**src/rtl/vga_sprite_line_fetcher_if.sv**
```systemverilog
// Video-port bus between the sprite line fetcher (master) and the 4096x16 sprite RAM (slave).
interface vga_sprite_line_fetcher_if;
  logic [11:0] mem_address;
  logic        mem_chipselect;
  logic        mem_write;
  logic [1:0]  mem_byteenable;
  logic [15:0] mem_readdata;

  modport master (
    output mem_address, mem_chipselect, mem_write, mem_byteenable,
    input  mem_readdata
  );

  modport slave (
    input  mem_address, mem_chipselect, mem_write, mem_byteenable,
    output mem_readdata
  );
endinterface

```
**src/rtl/vga_sprite_line_fetcher.sv**
```systemverilog
// Sprite line fetcher: loads one RGB565 sprite row into a line buffer each line, then serves pixels.
// Optional feature macro: SPRITE_HFLIP_EN (horizontal mirror on lookup).
module vga_sprite_line_fetcher #(
  parameter int          SPRITE_W    = 32,
  parameter int          SPRITE_H    = 32,
  parameter logic [15:0] TRANSPARENT = 16'hF81F
) (
  input  logic        clk,
  input  logic        reset_n,
  input  logic        i_line_start,
  input  logic [9:0]  i_line_y,
  input  logic        i_sprite_en,
  input  logic [1:0]  i_sprite_idx,
  input  logic [9:0]  i_sprite_x,
  input  logic [9:0]  i_sprite_y,
  input  logic        i_sprite_hflip,
  input  logic [9:0]  i_pixel_x,
  output logic [15:0] o_pixel_rgb,
  output logic        o_pixel_opaque,
  output logic        o_fetch_busy,
  vga_sprite_line_fetcher_if.master mem
);

  localparam int CW = $clog2(SPRITE_W);
  localparam int RW = $clog2(SPRITE_H);
  localparam logic [CW-1:0] LAST_COL = CW'(SPRITE_W - 1);

  typedef enum logic [1:0] {IDLE, FETCH, DRAIN} state_t;

  state_t        r_state, w_state_nxt;
  logic [CW-1:0] r_col;
  logic [RW-1:0] r_row;
  logic [1:0]    r_idx;
  logic [9:0]    r_sx;
  logic          r_line_valid;
  logic [11:0]   r_addr;
  logic [15:0]   r_pix_rgb;
  logic          r_pix_opaque;
  logic [15:0]   r_buf [SPRITE_W];

  logic          w_busy, w_cs, w_hit, w_in, w_opaque, w_cap_en;
  logic [9:0]    w_row, w_col;
  logic [CW-1:0] w_cap, w_ridx;
  logic [15:0]   w_c;

  assign w_row = i_line_y - i_sprite_y;
  assign w_hit = i_sprite_en && (w_row < 10'(SPRITE_H));

  always_ff @(posedge clk or negedge reset_n) begin
    if (!reset_n) r_state <= IDLE;
    else          r_state <= w_state_nxt;
  end

  // A line_start in any state restarts evaluation, which also aborts a fetch in flight.
  always_comb begin
    w_state_nxt = r_state;
    w_busy      = 1'b0;
    w_cs        = 1'b0;
    case (r_state)
      IDLE: ;
      FETCH: begin
        w_busy = 1'b1;
        w_cs   = 1'b1;
        if (r_col == LAST_COL) w_state_nxt = DRAIN;
      end
      DRAIN: begin
        w_busy      = 1'b1;
        w_state_nxt = IDLE;
      end
      default: w_state_nxt = IDLE;
    endcase
    if (i_line_start) w_state_nxt = w_hit ? FETCH : IDLE;
  end

  // r_addr always presents the word for the current col_cnt while in FETCH.
  always_ff @(posedge clk or negedge reset_n) begin
    if (!reset_n) begin
      r_col        <= '0;
      r_row        <= '0;
      r_idx        <= '0;
      r_sx         <= '0;
      r_line_valid <= 1'b0;
      r_addr       <= '0;
    end else if (i_line_start) begin
      r_col        <= '0;
      r_row        <= w_row[RW-1:0];
      r_idx        <= i_sprite_idx;
      r_sx         <= i_sprite_x;
      r_line_valid <= 1'b0;
      if (w_hit) r_addr <= 12'({i_sprite_idx, w_row[RW-1:0], {CW{1'b0}}});
    end else begin
      case (r_state)
        FETCH: begin
          if (r_col == LAST_COL) r_col <= '0;
          else begin
            r_col  <= r_col + CW'(1);
            r_addr <= 12'({r_idx, r_row, r_col + CW'(1)});
          end
        end
        DRAIN:   r_line_valid <= 1'b1;
        default: ;
      endcase
    end
  end

`ifdef SPRITE_HFLIP_EN
  logic r_hflip;
  always_ff @(posedge clk or negedge reset_n) begin
    if (!reset_n)          r_hflip <= 1'b0;
    else if (i_line_start) r_hflip <= i_sprite_hflip;
  end
`else
  logic w_unused_hflip;
  assign w_unused_hflip = i_sprite_hflip;
`endif

  // Read data trails the address by one cycle, so capture index lags col_cnt by one.
  assign w_cap_en = ((r_state == FETCH) && (r_col != '0)) || (r_state == DRAIN);
  assign w_cap    = (r_state == DRAIN) ? LAST_COL : r_col - CW'(1);

  always_ff @(posedge clk) begin
    if (w_cap_en) r_buf[w_cap] <= mem.mem_readdata;
  end

  assign w_col = i_pixel_x - r_sx;
  assign w_in  = r_line_valid && !w_busy && (w_col < 10'(SPRITE_W));
`ifdef SPRITE_HFLIP_EN
  assign w_ridx = r_hflip ? (LAST_COL - w_col[CW-1:0]) : w_col[CW-1:0];
`else
  assign w_ridx = w_col[CW-1:0];
`endif
  assign w_c      = r_buf[w_ridx];
  assign w_opaque = w_in && (w_c != TRANSPARENT);

  always_ff @(posedge clk or negedge reset_n) begin
    if (!reset_n) begin
      r_pix_rgb    <= '0;
      r_pix_opaque <= 1'b0;
    end else begin
      r_pix_opaque <= w_opaque;
      r_pix_rgb    <= w_opaque ? w_c : 16'h0000;
    end
  end

  assign o_pixel_rgb        = r_pix_rgb;
  assign o_pixel_opaque     = r_pix_opaque;
  assign o_fetch_busy       = w_busy;
  assign mem.mem_address    = r_addr;
  assign mem.mem_chipselect = w_cs;
  assign mem.mem_write      = 1'b0;
  assign mem.mem_byteenable = 2'b11;

endmodule

```
**src/flat_wrapper.sv**
```systemverilog
// flat-port wrapper written by rule: the top's interface ports become plain ports
module vga_sprite_line_fetcher_flat 
#(
  parameter int          SPRITE_W    = 32,
  parameter int          SPRITE_H    = 32,
  parameter logic [15:0] TRANSPARENT = 16'hF81F
)
  (clk, reset_n, i_line_start, i_line_y, i_sprite_en, i_sprite_idx, i_sprite_x, i_sprite_y, i_sprite_hflip, i_pixel_x, o_pixel_rgb, o_pixel_opaque, o_fetch_busy, mem_mem_address, mem_mem_chipselect, mem_mem_write, mem_mem_byteenable, mem_mem_readdata);
  vga_sprite_line_fetcher_if mem_i ();
  input  logic clk;
  input  logic reset_n;
  input  logic i_line_start;
  input  logic [9:0] i_line_y;
  input  logic i_sprite_en;
  input  logic [1:0] i_sprite_idx;
  input  logic [9:0] i_sprite_x;
  input  logic [9:0] i_sprite_y;
  input  logic i_sprite_hflip;
  input  logic [9:0] i_pixel_x;
  output logic [15:0] o_pixel_rgb;
  output logic o_pixel_opaque;
  output logic o_fetch_busy;
  output wire logic [$bits(mem_i.mem_address)-1:0] mem_mem_address;
  output wire logic [$bits(mem_i.mem_chipselect)-1:0] mem_mem_chipselect;
  output wire logic [$bits(mem_i.mem_write)-1:0] mem_mem_write;
  output wire logic [$bits(mem_i.mem_byteenable)-1:0] mem_mem_byteenable;
  input wire logic [$bits(mem_i.mem_readdata)-1:0] mem_mem_readdata;
  assign mem_mem_address = mem_i.mem_address;
  assign mem_mem_chipselect = mem_i.mem_chipselect;
  assign mem_mem_write = mem_i.mem_write;
  assign mem_mem_byteenable = mem_i.mem_byteenable;
  assign mem_i.mem_readdata = mem_mem_readdata;
  vga_sprite_line_fetcher #(.SPRITE_W(SPRITE_W), .SPRITE_H(SPRITE_H), .TRANSPARENT(TRANSPARENT)) u_core (.clk(clk), .reset_n(reset_n), .i_line_start(i_line_start), .i_line_y(i_line_y), .i_sprite_en(i_sprite_en), .i_sprite_idx(i_sprite_idx), .i_sprite_x(i_sprite_x), .i_sprite_y(i_sprite_y), .i_sprite_hflip(i_sprite_hflip), .i_pixel_x(i_pixel_x), .o_pixel_rgb(o_pixel_rgb), .o_pixel_opaque(o_pixel_opaque), .o_fetch_busy(o_fetch_busy), .mem(mem_i));
endmodule
```
**config.mk**
```make
export PLATFORM = ihp-sg13g2
export DESIGN_NAME = vga_sprite_line_fetcher_flat
export DESIGN_NICKNAME = d
export VERILOG_FILES = /design/src/rtl/vga_sprite_line_fetcher_if.sv /design/src/rtl/vga_sprite_line_fetcher.sv /design/src/flat_wrapper.sv
export SDC_FILE = /design/constraint.sdc
export NUM_CORES = 1
export LEC_CHECK = 0
export BUFFER_PORTS_ARGS = -buffer_cell sg13g2_buf_4
export CAP_MARGIN = 5
export CORE_ASPECT_RATIO = 1.5
export CORE_MARGIN = 20
export CORE_UTILIZATION = 50
export CTS_BUF_LIST = sg13g2_buf_8
export DETAILED_ROUTE_END_ITERATION = 12
export PLACE_DENSITY_LB_ADDON = 0.12
export SLEW_MARGIN = 5
export SYNTH_ARGS = -nofsm -noshare
export SYNTH_HDL_FRONTEND = slang
export SYNTH_SLANG_ARGS = --single-unit
```
**constraint.sdc**
```tcl
create_clock -name clk -period 2.7 [get_ports clk]
set_input_delay 0.405 -clock clk [delete_from_list [all_inputs] [get_ports clk]]
set_output_delay 0.405 -clock clk [all_outputs]
set_load 0.03 [all_outputs]
```
**ihp-sg13g2_excerpts/config.mk**
```make
# From ihp-sg13g2/config.mk (excerpt)
# A value set with ?= is a default, which the design's own settings replace.
export DONT_USE_CELLS += \
sg13g2_lgcp_1 \
sg13g2_sighold \
sg13g2_slgcp_1 \
sg13g2_dfrbp_2
export MIN_ROUTING_LAYER    ?= Metal2
export MAX_ROUTING_LAYER    ?= Metal5
```
**ihp-sg13g2_excerpts/tech.lef**
```lef
# From ihp-sg13g2/lef/sg13g2_tech.lef (excerpt)
LAYER Metal2
  TYPE ROUTING ;
  DIRECTION VERTICAL ;
  PITCH 0.48 ;
  WIDTH 0.20 ;
END Metal2
LAYER Metal3
  TYPE ROUTING ;
  DIRECTION HORIZONTAL ;
  PITCH 0.42 ;
  WIDTH 0.20 ;
END Metal3
LAYER Metal4
  TYPE ROUTING ;
  DIRECTION VERTICAL ;
  PITCH 0.48 ;
  WIDTH 0.20 ;
END Metal4
LAYER Metal5
  TYPE ROUTING ;
  DIRECTION HORIZONTAL ;
  PITCH 0.42 ;
  WIDTH 0.20 ;
END Metal5
# From ihp-sg13g2/lef/sg13g2_stdcell.lef (excerpt)
SITE CoreSite
  CLASS CORE ;
  SIZE 0.48 BY 3.78 ;
END CoreSite
```
**ihp-sg13g2_excerpts/setRC.tcl**
```tcl
# From ihp-sg13g2/setRC.tcl (excerpt)
# kohm/um and pF/um, for estimates until the routed wires are extracted.
set_layer_rc -layer Metal2 -resistance 2.53519E-03 -capacitance 1.69121E-04
set_layer_rc -layer Metal3 -resistance 1.54329E-03 -capacitance 1.82832E-04
set_layer_rc -layer Metal4 -resistance 6.31424E-04 -capacitance 1.66454E-04
set_layer_rc -layer Metal5 -resistance 6.84051E-04 -capacitance 8.57431E-05
set_wire_rc -signal -resistance 2.07259E-03 -capacitance 1.73072E-04
set_wire_rc -clock -resistance 2.48603E-03 -capacitance 1.44812E-04
```
**ihp-sg13g2_excerpts/cells.lib**
```liberty
/* An excerpt, not the whole library; the values are those that the flow read. It holds, for a
   selection of cell families, the type with the most total area after synthesis of run 1. It also
   covers part of the worst setup path after synthesis of run 1. Delay tables are given for some
   arcs of that path, cut to the rows and columns near its slews and loads. Where several tables fit
   an arc's edges, the slowest sets its delay; tables that set no delay on this path are left out.
   Further tables are examples, with their first few index points only. Everything else is left out.
   */
/* ihp-sg13g2/lib/sg13g2_stdcell_typ_1p20V_25C.lib */
library (sg13g2_stdcell_typ_1p20V_25C) {
  delay_model : table_lookup;
  capacitive_load_unit (1,pf);
  leakage_power_unit : "1pW";
  time_unit : "1ns";
  voltage_unit : "1V";
  input_threshold_pct_fall : 50;
  input_threshold_pct_rise : 50;
  nom_temperature : 25;
  nom_voltage : 1.2;
  output_threshold_pct_fall : 50;
  output_threshold_pct_rise : 50;
  slew_lower_threshold_pct_fall : 20;
  slew_lower_threshold_pct_rise : 20;
  slew_upper_threshold_pct_fall : 80;
  slew_upper_threshold_pct_rise : 80;
  operating_conditions (sg13g2_stdcell_typ_1p20V_25C) {
    process : 1;
    temperature : 25;
    voltage : 1.2;
  }
  lu_table_template (TIMING_DELAY_7x7ds1) {
    variable_1 : input_net_transition;
    variable_2 : total_output_net_capacitance;
  }
  power_lut_template (passive_POWER_7x1ds1) {
    variable_1 : input_transition_time;
  }
  cell (sg13g2_a21oi_2) {
    area : 14.5152;
    pin (Y) {
      direction : "output";
      function : "!((A1*A2)+B1)";
      timing () {
        related_pin : "A1";
        timing_sense : negative_unate;
        timing_type : combinational;
        cell_rise (TIMING_DELAY_7x7ds1) {
          index_1 ("0.0186, 0.0966");
          index_2 ("0.001, 0.0468");
          values ( \
            "0.0426892, 0.17852", \
            "0.0672979, 0.210893" \
          );
        }
      }
    }
    pin (A1) {
      direction : "input";
      capacitance : 0.00581304;
    }
    pin (A2) {
      direction : "input";
      capacitance : 0.00608028;
    }
    pin (B1) {
      direction : "input";
      capacitance : 0.00564011;
    }
  }
  cell (sg13g2_buf_1) {
    area : 7.2576;
    cell_leakage_power : 110.317;
    pin (X) {
      direction : "output";
      function : "A";
    }
    pin (A) {
      direction : "input";
      capacitance : 0.00226339;
    }
  }
  cell (sg13g2_buf_4) {
    area : 14.5152;
    pin (X) {
      direction : "output";
      function : "A";
      timing () {
        related_pin : "A";
        timing_sense : positive_unate;
        timing_type : combinational;
        cell_rise (TIMING_DELAY_7x7ds1) {
          index_1 ("0.0186, 0.0966, 0.174");
          index_2 ("0.001, 0.0936");
          values ( \
            "0.0708627, 0.146472", \
            "0.112562, 0.189354", \
            "0.142069, 0.221334" \
          );
        }
      }
    }
    pin (A) {
      direction : "input";
      capacitance : 0.00370215;
    }
  }
  cell (sg13g2_dfrbpq_1) {
    area : 48.9888;
    cell_leakage_power : 510.516;
    pin (Q) {
      direction : "output";
      function : "IQ";
    }
    pin (CLK) {
      direction : "input";
      capacitance : 0.00276968;
      internal_power () {
        rise_power (passive_POWER_7x1ds1) {
          index_1 ("0.0186, 0.0966");
          values ( \
            "0.0110468, 0.0106605" \
          );
        }
      }
    }
    pin (D) {
      direction : "input";
      capacitance : 0.00141962;
    }
    pin (RESET_B) {
      direction : "input";
      capacitance : 0.00508666;
    }
    ff (IQ,IQN) {
      clear : "RESET_B'";
      clocked_on : "CLK";
      next_state : "D";
    }
  }
  cell (sg13g2_mux2_1) {
    area : 18.144;
    cell_leakage_power : 246.339;
    pin (X) {
      direction : "output";
      function : "(!S*A0)+(S*A1)";
      timing () {
        related_pin : "A0";
        timing_sense : positive_unate;
        timing_type : combinational;
        cell_fall (TIMING_DELAY_7x7ds1) {
          index_1 ("0.0186, 0.0966, 0.174");
          index_2 ("0.001, 0.0234, 0.039");
          values ( \
            "0.0971854, 0.171616, 0.209093", \
            "0.128783, 0.204304, 0.241968", \
            "0.152721, 0.23051, 0.268471" \
          );
        }
      }
    }
    pin (A0) {
      direction : "input";
      capacitance : 0.00278055;
    }
    pin (A1) {
      direction : "input";
      capacitance : 0.00288461;
    }
    pin (S) {
      direction : "input";
      capacitance : 0.00505031;
    }
  }
  cell (sg13g2_nand2b_2) {
    area : 14.5152;
    pin (Y) {
      direction : "output";
      function : "!(!A_N*B)";
      timing () {
        related_pin : "A_N";
        timing_sense : positive_unate;
        timing_type : combinational;
        cell_fall (TIMING_DELAY_7x7ds1) {
          index_1 ("0.0186, 0.0966");
          index_2 ("0.001, 0.0468, 0.078");
          values ( \
            "0.0842136, 0.188233, 0.254974", \
            "0.122387, 0.226631, 0.293458" \
          );
        }
      }
    }
    pin (A_N) {
      direction : "input";
      capacitance : 0.00219968;
    }
    pin (B) {
      direction : "input";
      capacitance : 0.00561566;
    }
  }
  cell (sg13g2_nor2_1) {
    area : 7.2576;
    pin (Y) {
      direction : "output";
      function : "!(A+B)";
      timing () {
        related_pin : "B";
        timing_sense : negative_unate;
        timing_type : combinational;
        cell_rise (TIMING_DELAY_7x7ds1) {
          index_1 ("0.0186, 0.0966, 0.174");
          index_2 ("0.001, 0.0234, 0.039");
          values ( \
            "0.0354437, 0.167884, 0.257977", \
            "0.0583183, 0.203188, 0.293381", \
            "0.0706742, 0.236449, 0.327929" \
          );
        }
      }
    }
    pin (A) {
      direction : "input";
      capacitance : 0.00304068;
    }
    pin (B) {
      direction : "input";
      capacitance : 0.00291906;
    }
  }
  cell (sg13g2_o21ai_1) {
    area : 9.072;
    pin (Y) {
      direction : "output";
      function : "!((A1+A2)*B1)";
      timing () {
        related_pin : "A2";
        timing_sense : negative_unate;
        timing_type : combinational;
        cell_rise (TIMING_DELAY_7x7ds1) {
          index_1 ("0.0186, 0.0966, 0.174");
          index_2 ("0.001, 0.0234");
          values ( \
            "0.0584838, 0.216364", \
            "0.0878974, 0.251992", \
            "0.108542, 0.286795" \
          );
        }
      }
    }
    pin (A1) {
      direction : "input";
      capacitance : 0.00337155;
    }
    pin (A2) {
      direction : "input";
      capacitance : 0.0033406;
    }
    pin (B1) {
      direction : "input";
      capacitance : 0.00320963;
    }
  }
  cell (sg13g2_xor2_1) {
    area : 14.5152;
    pin (X) {
      direction : "output";
      function : "(A^B)";
      timing () {
        related_pin : "A";
        timing_sense : positive_unate;
        timing_type : combinational;
        when : "!B";
        cell_rise (TIMING_DELAY_7x7ds1) {
          index_1 ("0.0186, 0.0966");
          index_2 ("0.001, 0.0234");
          values ( \
            "0.0718354, 0.20564", \
            "0.108702, 0.241829" \
          );
        }
      }
    }
    pin (A) {
      direction : "input";
      capacitance : 0.00574527;
    }
    pin (B) {
      direction : "input";
      capacitance : 0.00513561;
    }
  }
}
```
Word level (Yosys, flattened, before mapping) --
Memory sizes are Yosys's and may differ from the RTL's. Index checks and enable logic that the tools add are counted.
Storage, ports and cells: flip-flop bits (word level) 54, RAM bits 512, bits of input ports 63, output and inout bits 34, logic and storage cells 57, memories kept 1
Cells by class: add/sub/neg operators 4, order comparisons 2, equal/unequal tests 8, mux-type cells 19, reductions and logical operators 14
Memory list:
- u_core.r_buf | words 32, width 16, rd ports 1, clocked after Yosys merged registers in 0, wr ports 1, RTL line vga_sprite_line_fetcher.sv:39 | logic [15:0] r_buf [SPRITE_W];
Operator list (number):
- $mux W12 | 4
- $lt A10 B6 Y1 const B | 2
- $mux W5 | 4
- $sub A10 B10 Y10 | 2
- $mux W16 | 1
- $ne A16 B16 Y1 const B | 1
- $mux W1 | 7
- $add A5 B1 Y5 const B | 1
- $eq A5 B5 Y1 const B | 1
- $logic_and A1 B1 Y1 | 5
- $reduce_bool A5 Y1 | 1
- $sub A5 B1 Y5 const B | 1
- $mux W2 | 2
- $ne A2 B2 Y1 const B | 2
- $pmux W2 S2 | 1
- $reduce_bool A2 Y1 | 2
- $ne A3 B2 Y1 const B | 1
- $reduce_and A3 Y1 | 1
- $eq A2 B1 Y1 const B | 1
- $eq A2 B2 Y1 const B | 1
- $logic_not A2 Y1 | 1
- $ne A2 B1 Y1 const B | 1
- $reduce_and A2 Y1 | 1
- $reduce_or A2 Y1 | 1
- other kinds (2) | 2

Longest topological paths before layout --
Gate-level depths: netlist of run 1.
depth after elaboration 8, depth in mapped cells 16, gate-level depth less buffers 10

Least setup slack after synthesis of run 1 --
Ideal clock, no wire load.
kind input to register, start input port i_pixel_x[0], end register u_core.r_pix_rgb[11] (netlist: u_core.o_pixel_rgb[11]), library setup time 0.117 ns, data arrival time 2.094 ns, data required time 2.583 ns, slack 0.488 ns, stages 14, buffers on the path 4, cells stage by stage nand2b_2 a21oi_2 buf_8 xor2_1 buf_8 buf_4 mux4_1 mux2_1 mux4_1 nor2_1 nand4_1 o21ai_1 buf_8 nor2_2
On the way: longest elaborated chain between the ends 5, elaborated cells between the ends (all ways) 7, those cells by class add/sub: 1; order compare: 1; eq/ne: 1; mux: 1; reduce/logical: 2; memory: 1
Ends and longest elaborated chain:
- start: declaration | RTL line flat_wrapper.sv:19 | input logic [9:0] i_pixel_x;
- $sub A10 B10 Y10 (*) | RTL line vga_sprite_line_fetcher.sv:125 | assign w_col = i_pixel_x - r_sx;
- $mem_v2 Z32 W16 or $lt A10 B6 Y1 (tied branches)
- $ne A16 B16 Y1 or $logic_and A1 B1 Y1 (tied branches) | RTL line vga_sprite_line_fetcher.sv:133, vga_sprite_line_fetcher.sv:126
- $logic_and A1 B1 Y1 | RTL line vga_sprite_line_fetcher.sv:133 | assign w_opaque = w_in && (w_c != TRANSPARENT);
- $mux W16 (*) | RTL line vga_sprite_line_fetcher.sv:141 | r_pix_rgb <= w_opaque ? w_c : 16'h0000;
- end signal: assignment | RTL line vga_sprite_line_fetcher.sv:141
- end: declaration | RTL line vga_sprite_line_fetcher.sv:37 | logic [15:0] r_pix_rgb;
Mark *: on every way between the ends. The rest lies on a longest branch, timed or not. A chain may end at the register's enable or synchronous reset.

Worst setup path after layout of run 1 --
start register u_core.r_sx[2], end register u_core.r_pix_rgb[1] (netlist: u_core.o_pixel_rgb[1])
On the way: longest elaborated chain between the ends 5, elaborated cells between the ends (all ways) 7, those cells by class add/sub: 1; order compare: 1; eq/ne: 1; mux: 1; reduce/logical: 2; memory: 1
Ends and longest elaborated chain:
- start: declaration | RTL line vga_sprite_line_fetcher.sv:34 | logic [9:0] r_sx;
- start signal: assignment | RTL line vga_sprite_line_fetcher.sv:88 | r_sx <= i_sprite_x;
- $sub A10 B10 Y10 (*) | RTL line vga_sprite_line_fetcher.sv:125
- $mem_v2 Z32 W16 or $lt A10 B6 Y1 (tied branches)
- $ne A16 B16 Y1 or $logic_and A1 B1 Y1 (tied branches) | RTL line vga_sprite_line_fetcher.sv:133, vga_sprite_line_fetcher.sv:126
- $logic_and A1 B1 Y1 | RTL line vga_sprite_line_fetcher.sv:133
- $mux W16 (*) | RTL line vga_sprite_line_fetcher.sv:141
Marks and branches as above.

Use of the excerpt's cells after synthesis of run 1 --
Cells by type:
- dfrbpq_1 | number 566, area of all instances 27727.7 µm²
- mux2_1 | number 634, area of all instances 11503.3 µm²
- buf_1 | number 131, area of all instances 950.7 µm²
- nor2_1 | number 38, area of all instances 275.8 µm²
- buf_4 | number 15, area of all instances 217.7 µm²
- o21ai_1 | number 24, area of all instances 217.7 µm²
- xor2_1 | number 6, area of all instances 87.1 µm²
- a21oi_2 | number 2, area of all instances 29.0 µm²
- nand2b_2 | number 1, area of all instances 14.5 µm²
- other types (31) | number 563, area of all instances 9313.1 µm²
- total | number 1980, area of all instances 50336.6 µm²

Cell delays on the worst setup path before layout of run 1 --
Ideal clock, no wire load.
Start of the path: kind input to register, arrival at the input port 0.4050 ns
Arcs:
- nand2b_2 | arc A_N -> Y, transitions fall -> fall, slew at the input 0.0000 ns, fanout 3, output load 0.0171 pF, arc delay 0.1117 ns, output arrival 0.5167 ns
- a21oi_2 | arc A1 -> Y, transitions fall -> rise, slew at the input 0.0650 ns, fanout 1, output load 0.0087 pF, arc delay 0.0810 ns, output arrival 0.5977 ns
- buf_8 | arc A -> X, transitions rise -> rise, slew at the input 0.0640 ns, fanout 10, output load 0.0464 pF, arc delay 0.0958 ns, output arrival 0.6935 ns
- xor2_1 | arc A -> X, transitions rise -> rise, slew at the input 0.0381 ns, fanout 2, output load 0.0174 pF, arc delay 0.1790 ns, output arrival 0.8725 ns
- buf_8 | arc A -> X, transitions rise -> rise, slew at the input 0.1708 ns, fanout 10, output load 0.0863 pF, arc delay 0.1520 ns, output arrival 1.0246 ns
- buf_4 | arc A -> X, transitions rise -> rise, slew at the input 0.0606 ns, fanout 10, output load 0.0698 pF, arc delay 0.1500 ns, output arrival 1.1745 ns
- mux4_1 | arc S1 -> X, transitions rise -> fall, slew at the input 0.0850 ns, fanout 1, output load 0.0027 pF, arc delay 0.1428 ns, output arrival 1.3174 ns
- mux2_1 | arc A0 -> X, transitions fall -> fall, slew at the input 0.0397 ns, fanout 1, output load 0.0027 pF, arc delay 0.1115 ns, output arrival 1.4288 ns
- mux4_1 | arc A1 -> X, transitions fall -> fall, slew at the input 0.0349 ns, fanout 2, output load 0.0053 pF, arc delay 0.1835 ns, output arrival 1.6123 ns
- nor2_1 | arc B -> Y, transitions fall -> rise, slew at the input 0.0456 ns, fanout 1, output load 0.0031 pF, arc delay 0.0562 ns, output arrival 1.6686 ns
- nand4_1 | arc B -> Y, transitions rise -> fall, slew at the input 0.0496 ns, fanout 1, output load 0.0032 pF, arc delay 0.0989 ns, output arrival 1.7674 ns
- o21ai_1 | arc A2 -> Y, transitions fall -> rise, slew at the input 0.0764 ns, fanout 2, output load 0.0117 pF, arc delay 0.1580 ns, output arrival 1.9255 ns
- buf_8 | arc A -> X, transitions rise -> rise, slew at the input 0.1548 ns, fanout 10, output load 0.0581 pF, arc delay 0.1353 ns, output arrival 2.0608 ns
- nor2_2 | arc A -> Y, transitions rise -> fall, slew at the input 0.0473 ns, fanout 1, output load 0.0014 pF, arc delay 0.0336 ns, output arrival 2.0944 ns
At the end point: data arrival time 2.0944 ns, data required time 2.5825 ns, slack 0.4882 ns

==> results of run 1 <==
-- critical path, stage by stage (launching register included) --
cell and delay (ns):
dfrbpq_1 0.21, xnor2_1 0.18, buf_1 0.12, xor2_1 0.20, buf_1 0.16, buf_8 0.12
buf_8 0.10, mux4_1 0.17, a221oi_1 0.18, buf_2 0.13, nor4_2 0.04, mux2_1 0.13
a22oi_1 0.23, o21ai_1 0.14, buf_2 0.11, buf_2 0.11, nor2_1 0.07
-- how the worst max path moves through the flow --
stage	startpoint	to	slack (ns)
3_3_place_gp	i_pixel_x[0]	u_core.o_pixel_rgb[1]	-0.15
3_5_place_dp	i_pixel_x[0]	u_core.o_pixel_rgb[1]	-0.37
5_1_grt	u_core.r_sx[1]	u_core.o_pixel_rgb[1]	0.007
6_report	u_core.r_sx[2]	u_core.o_pixel_rgb[1]	0.17
4_1_cts	u_core.r_sx[0]	u_core.o_pixel_rgb[1]	0.05
2_1_floorplan	i_pixel_x[0]	u_core.o_pixel_rgb[11]	0.49
-- state kept, by name, summed over array words and instances (netlist names) --
name                    flops
u_core.mem.mem_address     12
u_core.o_pixel_opaque       1
u_core.o_pixel_rgb         16
u_core.r_buf              512
u_core.r_col                5
u_core.r_idx                2
u_core.r_line_valid         1
u_core.r_row                5
u_core.r_state              2
u_core.r_sx                10
-- Yosys cell counts (9+ instances only) --
library cell and count:
a21o_1 9, a21oi_1 17, a221oi_1 13, and2_1 37, and3_1 22, buf_1 131
buf_2 56, buf_4 15, buf_8 19, dfrbpq_1 566, inv_1 27, mux2_1 634
mux4_1 122, nand2_1 42, nand2b_1 16, nand3_1 32, nand4_1 11, nor2_1 38
nor2b_1 44, nor3_1 24, nor4_1 10, o21ai_1 24, xnor2_1 23
-- timing repair --
item,4_1_cts,5_1_grt
setup endpoints to repair,11,11
hold buffers,0,0
setup buffers,0,3
pin swaps,0,6
gates resized for setup,1,7
-- layout make-up --
| cell class | count | area share [%] |
|---|---|---|
| Clock buffer | 97 | 3.89 |
| Clock inverter | 1 | 0.0123 |
| Inverter | 28 | 0.262 |
| Multi-Input combinational cell | 1160 | 34.3 |
| Sequential cell | 566 | 47.2 |
| Tie cell | 515 | 6.36 |
| Timing Repair Buffer | 425 | 7.97 |
-- power by group --
part	switching [uW]	internal, uW
logic	1270	1690
clock network	2140	2640
registers	99.7	11500
-- cell usage in the layout, fill, tap and decap left out, types with 2 or more instances in the layout --
cell and n:
a21o_1 9, a21oi_1 17, a21oi_2 2, a221oi_1 13, a22oi_1 7, and2_1 37, and3_1 22, buf_1 226
buf_16 6, buf_2 54, buf_4 110, buf_8 126, dfrbpq_1 566, inv_1 27, inv_2 2, mux2_1 634
mux4_1 122, nand2_1 42, nand2b_1 16, nand3_1 32, nand4_1 11, nor2_1 38, nor2_2 5, nor2b_1 44
nor2b_2 8, nor3_1 24, nor4_1 10, nor4_2 2, o21ai_1 24, or2_1 4, or4_1 3, tiehi 514
xnor2_1 23, xor2_1 6
-- logic make-up (layout without fill, tap and decap cells) --
group           count (synthesis)  after routing  synth area share, %
mux                           756            756                 32.1
flops                         566            566                 55.1
buf+inv                       252            551                 4.80
other cells                     2            515               0.0288
simple gates                  303            303                 5.62
compound gates                 72             72                 1.55
xor+xnor                       29             29                0.836
-- through the flow --
stage	hold slack [ns]	TNS [ns]	utilization, %	setup WS [ns]	std cells
after floorplan	0.270	0	-	0.488	2493
after detailed placement	0.283	-3.63	56.6	-0.373	2691
after CTS	0.158	0	58.9	0.0498	2789
after global placement	0.284	-1.33	56.6	-0.151	2688
final	0.206	0	58.9	0.173	2792
after global routing	0.151	0	58.9	0.00708	2792
-- layer usage --
layer   routed length (um)  global-route usage, %
Metal2               55600                   26.1
Metal3               40900                   15.1
Metal4                2980                  0.543
Metal5                  15                      0
==> reports/qor.txt, run 1 <==
Period utilization: 93.6%
Failing checks: max-fanout violations
Flops & latches, synth: 566
FP Rows: 102
Synth Area per Inst: 25.4 sq um
Initial antenna violation count: 0
Final slew viol count: 0
Area of the multi-input gates: 0.0202 sq mm
Post-route clock skew: 0.00955 ns
FF-to-FF Start: u_core.r_sx[2]
Fin area: 0.0588 sq mm
Root buf cell: buf_8
Mapped cell area: 0.0503 sq mm
Clk sink count: 566
Reg2reg setup slack: 0.17 ns
VDD IR-drop max: 7690 uV
Power, Total: 19400 uW
Lkg Pwr: 2.95 uW
Status: finished, violations left
FF-to-FF End: u_core.o_pixel_rgb[1]
Yosys warns: 1
Sequential-to-total area share from yosys stat: 55.1%
Clock Latency Late Sink: 0.37 ns
Post-DRT Antenna Nets: 0
Number of global-route vias before repair: 18500
Yosys top cell area share: 55.1%
FMAX: 396 MHz
Synthesis-to-layout area growth: 16.8%
Worst Tran Pin Value: 0.652 ns
GR Overflow Total: 0
CTS tree: built
TAP cells: 0
Layout net count: 2847
# port buffers: 92
RSZ-0062 raised after global routing: false
Min-delay src: i_sprite_x[5]
Worst Hold End: u_core.r_sx[5]
Worst path arrival time: 2.76 ns
Primary FF master, synth: dfrbpq_1
HP Class: in -> reg
Final HPWL DP: 76000 um
Setup violators final: 0
CP Max Fanout: 8
Die Width: 299 um
Instance area at placement: 0.0564 sq mm
Endpoint class of the critical path: flop
Dominant cell type by area after synthesis: dfrbpq_1
Number of fillers in the final layout: 4891
Max-fanout violation count: 1
Worst R2R Path Depth: 16
Share of post-route cells with drive strength above 1: 11.4%
DRT Wirelength: 99400 um
DIE HEIGHT: 429 um
Power Density: 330 mW/mm^2
Min-Delay Path Depth: 3
Deepest clock path buffer count: 3
DRC viols: 0
Vias post-DR: 17100
Initial Util: 50.5%
Setup CP Type: reg -> reg
# diodes: 0
Distinct cells, synth: 40
Max Cap Viol: 0
Die Area: 0.128 sq mm
Worst-path clk slew: 0.03 ns
DR pass1 iterations: 4
Minimum clock period: 2.53 ns
Worst EP required: 2.94 ns
Gpl congestion: 0.499
Io pins: 97
Initial DRC count: 831
Register area: 0.0277 sq mm
H-tree levels: 4
Hold Fails Final Rpt: 0
Avg WL per Cell: 35.6 um
Cts bufs inserted: 88
Pin count of the biggest net entering global routing: 17
GRT Total Usage: 10.1%
Mapped Cells: 1980
First-pass GRT wire length: 147000 um
Critical path startpoint category: flop
Worst slew margin: 74.0%
Area of the core: 0.0998 sq mm
Largest cells by area after synthesis: dfrbpq_1 (55%), mux2_1 (23%), mux4_1 (9.2%)
Via/cell ratio: 6.13
Power figures use the tool's default switching activity.
==> run 2, diff against run 1 <==
Settings changed: ABC_AREA set to 1.
==> reports/qor.txt, run 2 <==
Status: finished, violations left
Failing checks: max-fanout violations
VDD IR-drop max: 12900 uV (+67%)
Initial Util: 50.6% (+0.11 points)
Final HPWL DP: 79500 um (+4.6%)
DP Worst Slack: -0.334 ns (+0.0385 ns)
Metal4 routed WL: 3750 um (+26%)
Root buf cell: buf_8
Synth Area per Inst: 16.0 sq um (-37%)
Die Area: 0.131 sq mm (+2.1%)
RSZ-0062 raised after global routing: false
Initial DRC count: 1340 (+61%)
Top-count cell post-synth: nand2_1
Critical path startpoint category: flop
CP bufs+invs: 6 (-1)
Worst EP required: 2.93 ns (about the same)
Io pins: 97 (unchanged)
HP Class: in -> reg
Setup violators final: 0 (unchanged)
Pin count of the biggest net entering global routing: 17 (unchanged)
Synthesis-to-layout area growth: 16.2%
Max layer used: Metal5
Worst Hold End: u_core.r_sx[6]
Area of the core: 0.102 sq mm (+2.1%)
Metal3 routed WL: 39700 um (-2.8%)
Min-delay src: i_sprite_x[6]
Die Width: 302 um (+1.0%)
Max-fanout violation count: 1 (unchanged)
DRT Wirelength: 101000 um (+1.5%)
Worst Tran Pin Value: 0.593 ns (-0.0581 ns)
Wl on Metal2: 57400 um (+3.4%)
FP Rows: 103 (+0.98%)
Reg2reg setup slack: 0.23 ns (+0.06 ns)
Crit-path max cell delay: 0.23 ns (about the same)
CP Max Fanout: 8 (unchanged)
Reg with most FFs: u_core.r_buf
TAP cells: 0 (unchanged)
Worst R2R Path Depth: 21 (+5)
Period utilization: 91.5% (-2.1 points)
DIE HEIGHT: 433 um (+1.0%)
Initial antenna violation count: 0 (unchanged)
FF-to-FF Start: u_core.r_sx[1]
H-tree levels: 4 (unchanged)
Worst-path clk slew: 0.03 ns (about the same)
Primary FF master, synth: dfrbpq_1
Hold Fails Final Rpt: 0 (unchanged)
Number of fillers in the final layout: 5596 (+14%)
Mapped cell area: 0.0515 sq mm (+2.3%)
Cts bufs inserted: 88 (unchanged)
FMAX: 405 MHz (+2.3%)
Min-Delay Path Depth: 3 (unchanged)
Leading cell types in the layout, fill and taps excluded: nand2_1 (892), o21ai_1 (704), dfrbpq_1 (566)
DRC viols: 0 (unchanged)
Yosys top cell area share: 53.8% (-1.2 points)
CTS tree: built
Register area: 0.0277 sq mm (unchanged)
Crit-path cells: xnor2_1 -> xor2_1 -> buf_8 -> buf_8 -> buf_2 -> buf_1 -> o21ai_1 -> nand3_1 -> nand2_1 -> nand2_1 -> nand3_1 -> nand2_2 -> nand2_1 -> nor2_2 -> nand2_2 -> nor2_2 -> nor2b_2 -> nand3_1 -> buf_4 -> buf_8 -> nor3_1
Commonest non-fill, non-tap cell in the layout: nand2_1
Power Density: 303 mW/mm^2 (-7.9%)
Vias post-DR: 23500 (+37%)
Max Cap Viol: 0 (unchanged)
Post-route clock skew: 0.0105 ns (+0.000992 ns)
FF-to-FF End: u_core.o_pixel_rgb[3]
Minimum clock period: 2.47 ns (-0.0575 ns)
# port buffers: 92 (unchanged)
Sequential-to-total area share from yosys stat: 53.8% (-1.2 points)
Layout net count: 4182 (+47%)
Gpl congestion: 0.473 (-5.1%)
Endpoint class of the critical path: flop
Mapped Cells: 3227 (+63%)
Share of post-route cells with drive strength above 1: 8.80% (-2.6 points)
Flops & latches, synth: 566 (unchanged)
GRT Total Usage: 9.96% (-0.18 points)
Lkg Pwr: 2.98 uW (+1.1%)
Worst slew margin: 76.3% (+2.3 points)
Clock Latency Late Sink: 0.36 ns (about the same)
Yosys warns: 1 (unchanged)
First-pass GRT wire length: 156000 um (+6.3%)
Clk sink count: 566 (unchanged)
Number of global-route vias before repair: 23000 (+24%)
Post-DRT Antenna Nets: 0 (unchanged)
Area of the multi-input gates: 0.0197 sq mm (-2.5%)
Worst path arrival time: 2.70 ns (-0.06 ns)
Dominant cell type by area after synthesis: dfrbpq_1
Distinct cells, synth: 32 (-20%)
Avg WL per Cell: 24.5 um (-31%)
Setup CP Type: reg -> reg
Synth cell count leaders: nand2_1 (892), o21ai_1 (704), dfrbpq_1 (566)
Via/cell ratio: 5.69 (-7.2%)
# diodes: 0 (unchanged)
GR Overflow Total: 0 (unchanged)
Max FFs per register: 512 (unchanged)
Cell family with most CP delay: simple AND/OR/NAND/NOR gates
Post-route setup TNS: 0 ns (unchanged)
Final slew viol count: 0 (unchanged)
Worst setup margin: 0.230 ns (+0.0575 ns)
Largest cells by area after synthesis: dfrbpq_1 (54%), nand2_1 (13%), o21ai_1 (12%)
CP max-delay cell: buf_2
Deepest clock path buffer count: 3 (unchanged)
DR pass1 iterations: 5 (+1)
-- run 2: what timing repair did --
item / 4_1_cts / 5_1_grt
hold buffers: 0 / 0
setup buffers: 0 / 1
endpoints found under the setup margin: 17 / 17
resized for setup: 1 / 1
pin swaps: 0 / 0
-- run 2: cell type report --
type | count | area share (%)
inverters | 128 | 1.19
tie cells | 515 | 6.25
clock buffers | 97 | 3.82
multi-input cells | 2227 | 32.9
clock inverters | 1 | 0.0121
flip-flops and latches | 566 | 46.3
repair buffers | 593 | 9.49
-- run 2: cell families after synthesis --
family                 share of synthesized area (%)
multiplexers                                    3.14
flip-flops                                      53.8
buffers and inverters                           7.94
XOR/XNOR                                       0.930
AO/OA/AOI/OAI                                   13.8
other                                         0.0282
AND/OR/NAND/NOR                                 20.3
-- run 2: routing by layer --
metal / up-vias / GRT usage [%]
Metal1: 12300 / -
Metal3: 520 / 14.3
Metal5: - / 0
Metal4: 9 / 0.0926
Metal2: 10700 / 26.5
-- run 2: tightest hold or removal path, stage by stage --
cell and delay (ns):
buf_4 0.06, nand2_1 0.04, o21ai_1 0.04
-- run 2: power by group --
part	total [uW]	internal [uW]	switching, uW
clock network	4780	2640	2130
logic	2970	1130	1830
registers	10400	10400	33.9
total	18200	14200	4000
-- run 2: through the flow --
step                instance area (sq um)  total power, uW  hold slack (ns)  util [%]  std cells
floorplan                           55200            12400            0.265         -       3740
global placement                    57500            13400            0.275      56.5       4027
detailed placement                  57500            13500            0.278      56.5       4028
CTS                                 59800            18200            0.161      58.7       4126
global route                        59800            18900            0.140      58.7       4127
finish                              59800            18200            0.214      58.7       4127
-- run 2: how the worst max path moves through the flow --
stage | startpoint | to | slack [ns] | depth (start not counted)
after floorplan | i_pixel_x[1] | u_core.o_pixel_rgb[10] | 0.78 | 19
after global placement | i_pixel_x[0] | u_core.o_pixel_rgb[2] | 0.05 | 22
after detailed placement | i_pixel_x[1] | u_core.o_pixel_rgb[5] | -0.33 | 20
after CTS | u_core.r_sx[1] | u_core.o_pixel_rgb[5] | 0.04 | 19
after global routing | u_core.r_sx[1] | u_core.o_pixel_rgb[4] | 0.004 | 21
final | u_core.r_sx[1] | u_core.o_pixel_rgb[3] | 0.23 | 21
==> run 3, diff against run 2 <==
--- a/config.mk
+++ b/config.mk
@@ -8,3 +8,2 @@
 export ABC_AREA = 1
-export BUFFER_PORTS_ARGS = -buffer_cell sg13g2_buf_4
 export CAP_MARGIN = 5
@@ -15,2 +14,3 @@
 export DETAILED_ROUTE_END_ITERATION = 12
+export DONT_BUFFER_PORTS = 1
 export PLACE_DENSITY_LB_ADDON = 0.12
==> constraint.sdc (replaced) <==
create_clock -name clk -period 2.4 [get_ports clk]
set_input_delay 0.36 -clock clk [delete_from_list [all_inputs] [get_ports clk]]
set_output_delay 0.36 -clock clk [all_outputs]
set_load 0.02 [all_outputs]
==> reports/qor.txt, run 3 (synthesis gave the netlist of run 2 again) <==
CTS tree: built
DRC viols: 0 (unchanged)
Worst Tran Pin Value: 0.455 ns (-0.138 ns)
DR pass1 iterations: 5 (unchanged)
Layout net count: 4081 (-2.4%)
FP Rows: 103 (unchanged)
GRT Total Usage: 10.0% (+0.093 points)
Max-fanout violation count: 1 (unchanged)
First-pass GRT wire length: 156000 um (about the same)
Number of global-route vias before repair: 23000 (-0.21%)
Instance area at placement: 0.0567 sq mm (-1.4%)
Pin count of the biggest net entering global routing: 55 (+38)
Hold Buf Count CTS: 0 (unchanged)
Setup CP Type: reg -> reg
FMAX: 451 MHz (+11%)
FF-to-FF Start: u_core.r_sx[1]
Max Cap Viol: 0 (unchanged)
Die Width: 302 um (unchanged)
Final HPWL DP: 80100 um (+0.77%)
Initial Util: 50.6% (unchanged)
H-tree levels: 4 (unchanged)
Hold Slack: 0.0587 ns (-0.156 ns)
Worst-path clk slew: 0.03 ns (about the same)
Worst slew margin: 81.8% (+5.5 points)
Endpoint class of the critical path: flop
RSZ-0062 raised after global routing: true
Initial antenna violation count: 0 (unchanged)
Max FFs per register: 512 (unchanged)
DIE HEIGHT: 433 um (unchanged)
Avg WL per Cell: 25.5 um (+4.1%)
CP Max Fanout: 8 (unchanged)
FF-to-FF End: u_core.o_pixel_rgb[4]
Worst path arrival time: 2.44 ns (-0.26 ns)
Fin area: 0.0595 sq mm (-0.60%)
Critical path startpoint category: flop
Clock Latency Late Sink: 0.37 ns (about the same)
Placed cells: 3916 (-2.8%)
Power Density: 349 mW/mm^2 (+15%)
Power, Total: 20700 uW (+14%)
Reg with most FFs: u_core.r_buf
Wl on Metal2: 58500 um (+1.8%)
DRT Wirelength: 103000 um (+1.5%)
Post-route clock skew: 0.0105 ns (-0.0000831 ns)
Lkg Pwr: 3.01 uW (+1.1%)
Via/cell ratio: 5.77 (+1.4%)
Deepest clock path buffer count: 3 (unchanged)
Area of the core: 0.102 sq mm (unchanged)
Worst setup path startpoint: u_core.r_sx[1]
Die Area: 0.131 sq mm (unchanged)
Metal4 routed WL: 3130 um (-17%)
Status: finished, violations left
Vias post-DR: 23200 (-1.1%)
Minimum clock period: 2.22 ns (-0.254 ns)
HP Class: in -> reg
Period utilization: 92.3% (+0.85 points)
Number of fillers in the final layout: 5576 (-0.36%)
Io pins: 97 (unchanged)
Final Non-Filler Cells: 4027 (-2.4%)
Worst R2R Path Depth: 22 (+4.8%)
CP endpoint: u_core.o_pixel_rgb[4]
Root buf cell: buf_8
Setup violators final: 0 (unchanged)
Leading cell types in the layout, fill and taps excluded: nand2_1 (883), o21ai_1 (704), dfrbpq_1 (564)
Final slew viol count: 0 (unchanged)
Reg2reg setup slack: 0.18 ns (-0.05 ns)
Clk sink count: 566 (unchanged)
Gpl congestion: 0.479 (+1.2%)
# port buffers: 0 (-100%)
Post-DRT Antenna Nets: 0 (unchanged)
Commonest non-fill, non-tap cell in the layout: nand2_1
Initial DRC count: 950 (-29%)
Cts bufs inserted: 88 (unchanged)
Hold Fails Final Rpt: 0 (unchanged)
TAP cells: 0 (unchanged)
VDD IR-drop max: 10100 uV (-22%)
Synthesis-to-layout area growth: 15.5%
Share of post-route cells with drive strength above 1: 8.32% (-0.47 points)
Metal3 routed WL: 40900 um (+3.0%)
Failing checks: max-fanout violations
GR Overflow Total: 0 (unchanged)
Worst EP required: 2.63 ns (-0.30 ns)
[run 3: cell types whose count changed in the layout (fill, tap and decap cells not counted), moves of 6 or more]
cell     before  now
buf_8       123  165
nand2_1     892  883
buf_1       381  320
buf_2        74   68
buf_16        0    6
buf_4       112   30
nand2_2      30   39
[run 3: per-stage QoR]
| step | setup TNS, ns | worst slack [ns] | utilization (%) |
|---|---|---|---|
| after floorplan | 0 | 0.521 | - |
| after global placement | -0.583 | -0.0720 | 55.6 |
| after detailed placement | -5.50 | -0.362 | 55.7 |
| after CTS | 0 | 0.00867 | 58.0 |
| after global routing | -0.0898 | -0.0154 | 58.4 |
| final | 0 | 0.184 | 58.4 |
[run 3: where the power goes]
| group | switching [uW] | internal (uW) |
|---|---|---|
| registers | 76.8 | 11700 |
| logic | 2080 | 1520 |
| clock network | 2410 | 2970 |
[run 3: worst min-delay path by stage]
stage	end	from	slack [ns]	cells past startpoint
after floorplan	u_core.r_buf[29][0]	u_core.r_buf[29][0]	0.27	2
after CTS	u_core.r_line_valid	i_line_start	0.04	1
after global placement	u_core.r_buf[7][2]	u_core.r_buf[7][2]	0.28	2
final	u_core.r_line_valid	i_line_start	0.06	1
after global routing	u_core.r_line_valid	i_line_start	0.02	1
after detailed placement	u_core.r_buf[27][4]	u_core.r_buf[27][4]	0.28	2
[run 3: final cells by class]
type	count	area [sq um]	area share, %
flip-flops and latches	566	27700	46.6
multi-input cells	2227	19700	33.2
clock inverters	1	7.26	0.0122
inverters	128	728	1.22
clock buffers	97	2290	3.85
diodes	1	5.44	0.00915
repair buffers	492	5250	8.83
tie cells	515	3740	6.29
[run 3: critical path: stages, from the launching register on]
cell,delay (ns)
dfrbpq_2,0.19
xnor2_1,0.12
buf_1,0.10
nand2_2,0.05
nand2_2,0.04
xnor2_1,0.16
buf_8,0.13
inv_8,0.05
buf_8,0.08
buf_2,0.11
o21ai_1,0.07
nand3_1,0.15
nand3_1,0.10
nand2_2,0.12
nand2_2,0.06
nor2_2,0.03
nand2_2,0.03
nor2_2,0.04
nor2b_2,0.05
nand3_1,0.11
buf_8,0.12
buf_8,0.08
nor3_1,0.07
[run 3: what timing repair did]
item                                    CTS  global route
gates resized for setup                   5            51
setup buffers                             3             9
pin swaps                                 5            28
endpoints found under the setup margin   17            17
cloned                                    0             0
[run 3: layer usage]
| layer | track usage (%) | part of all wire (%) |
|---|---|---|
| Metal5 | 0 | 0 |
| Metal4 | 0.0383 | 3.1 |
| Metal3 | 14.8 | 40 |
| Metal2 | 26.3 | 57 |
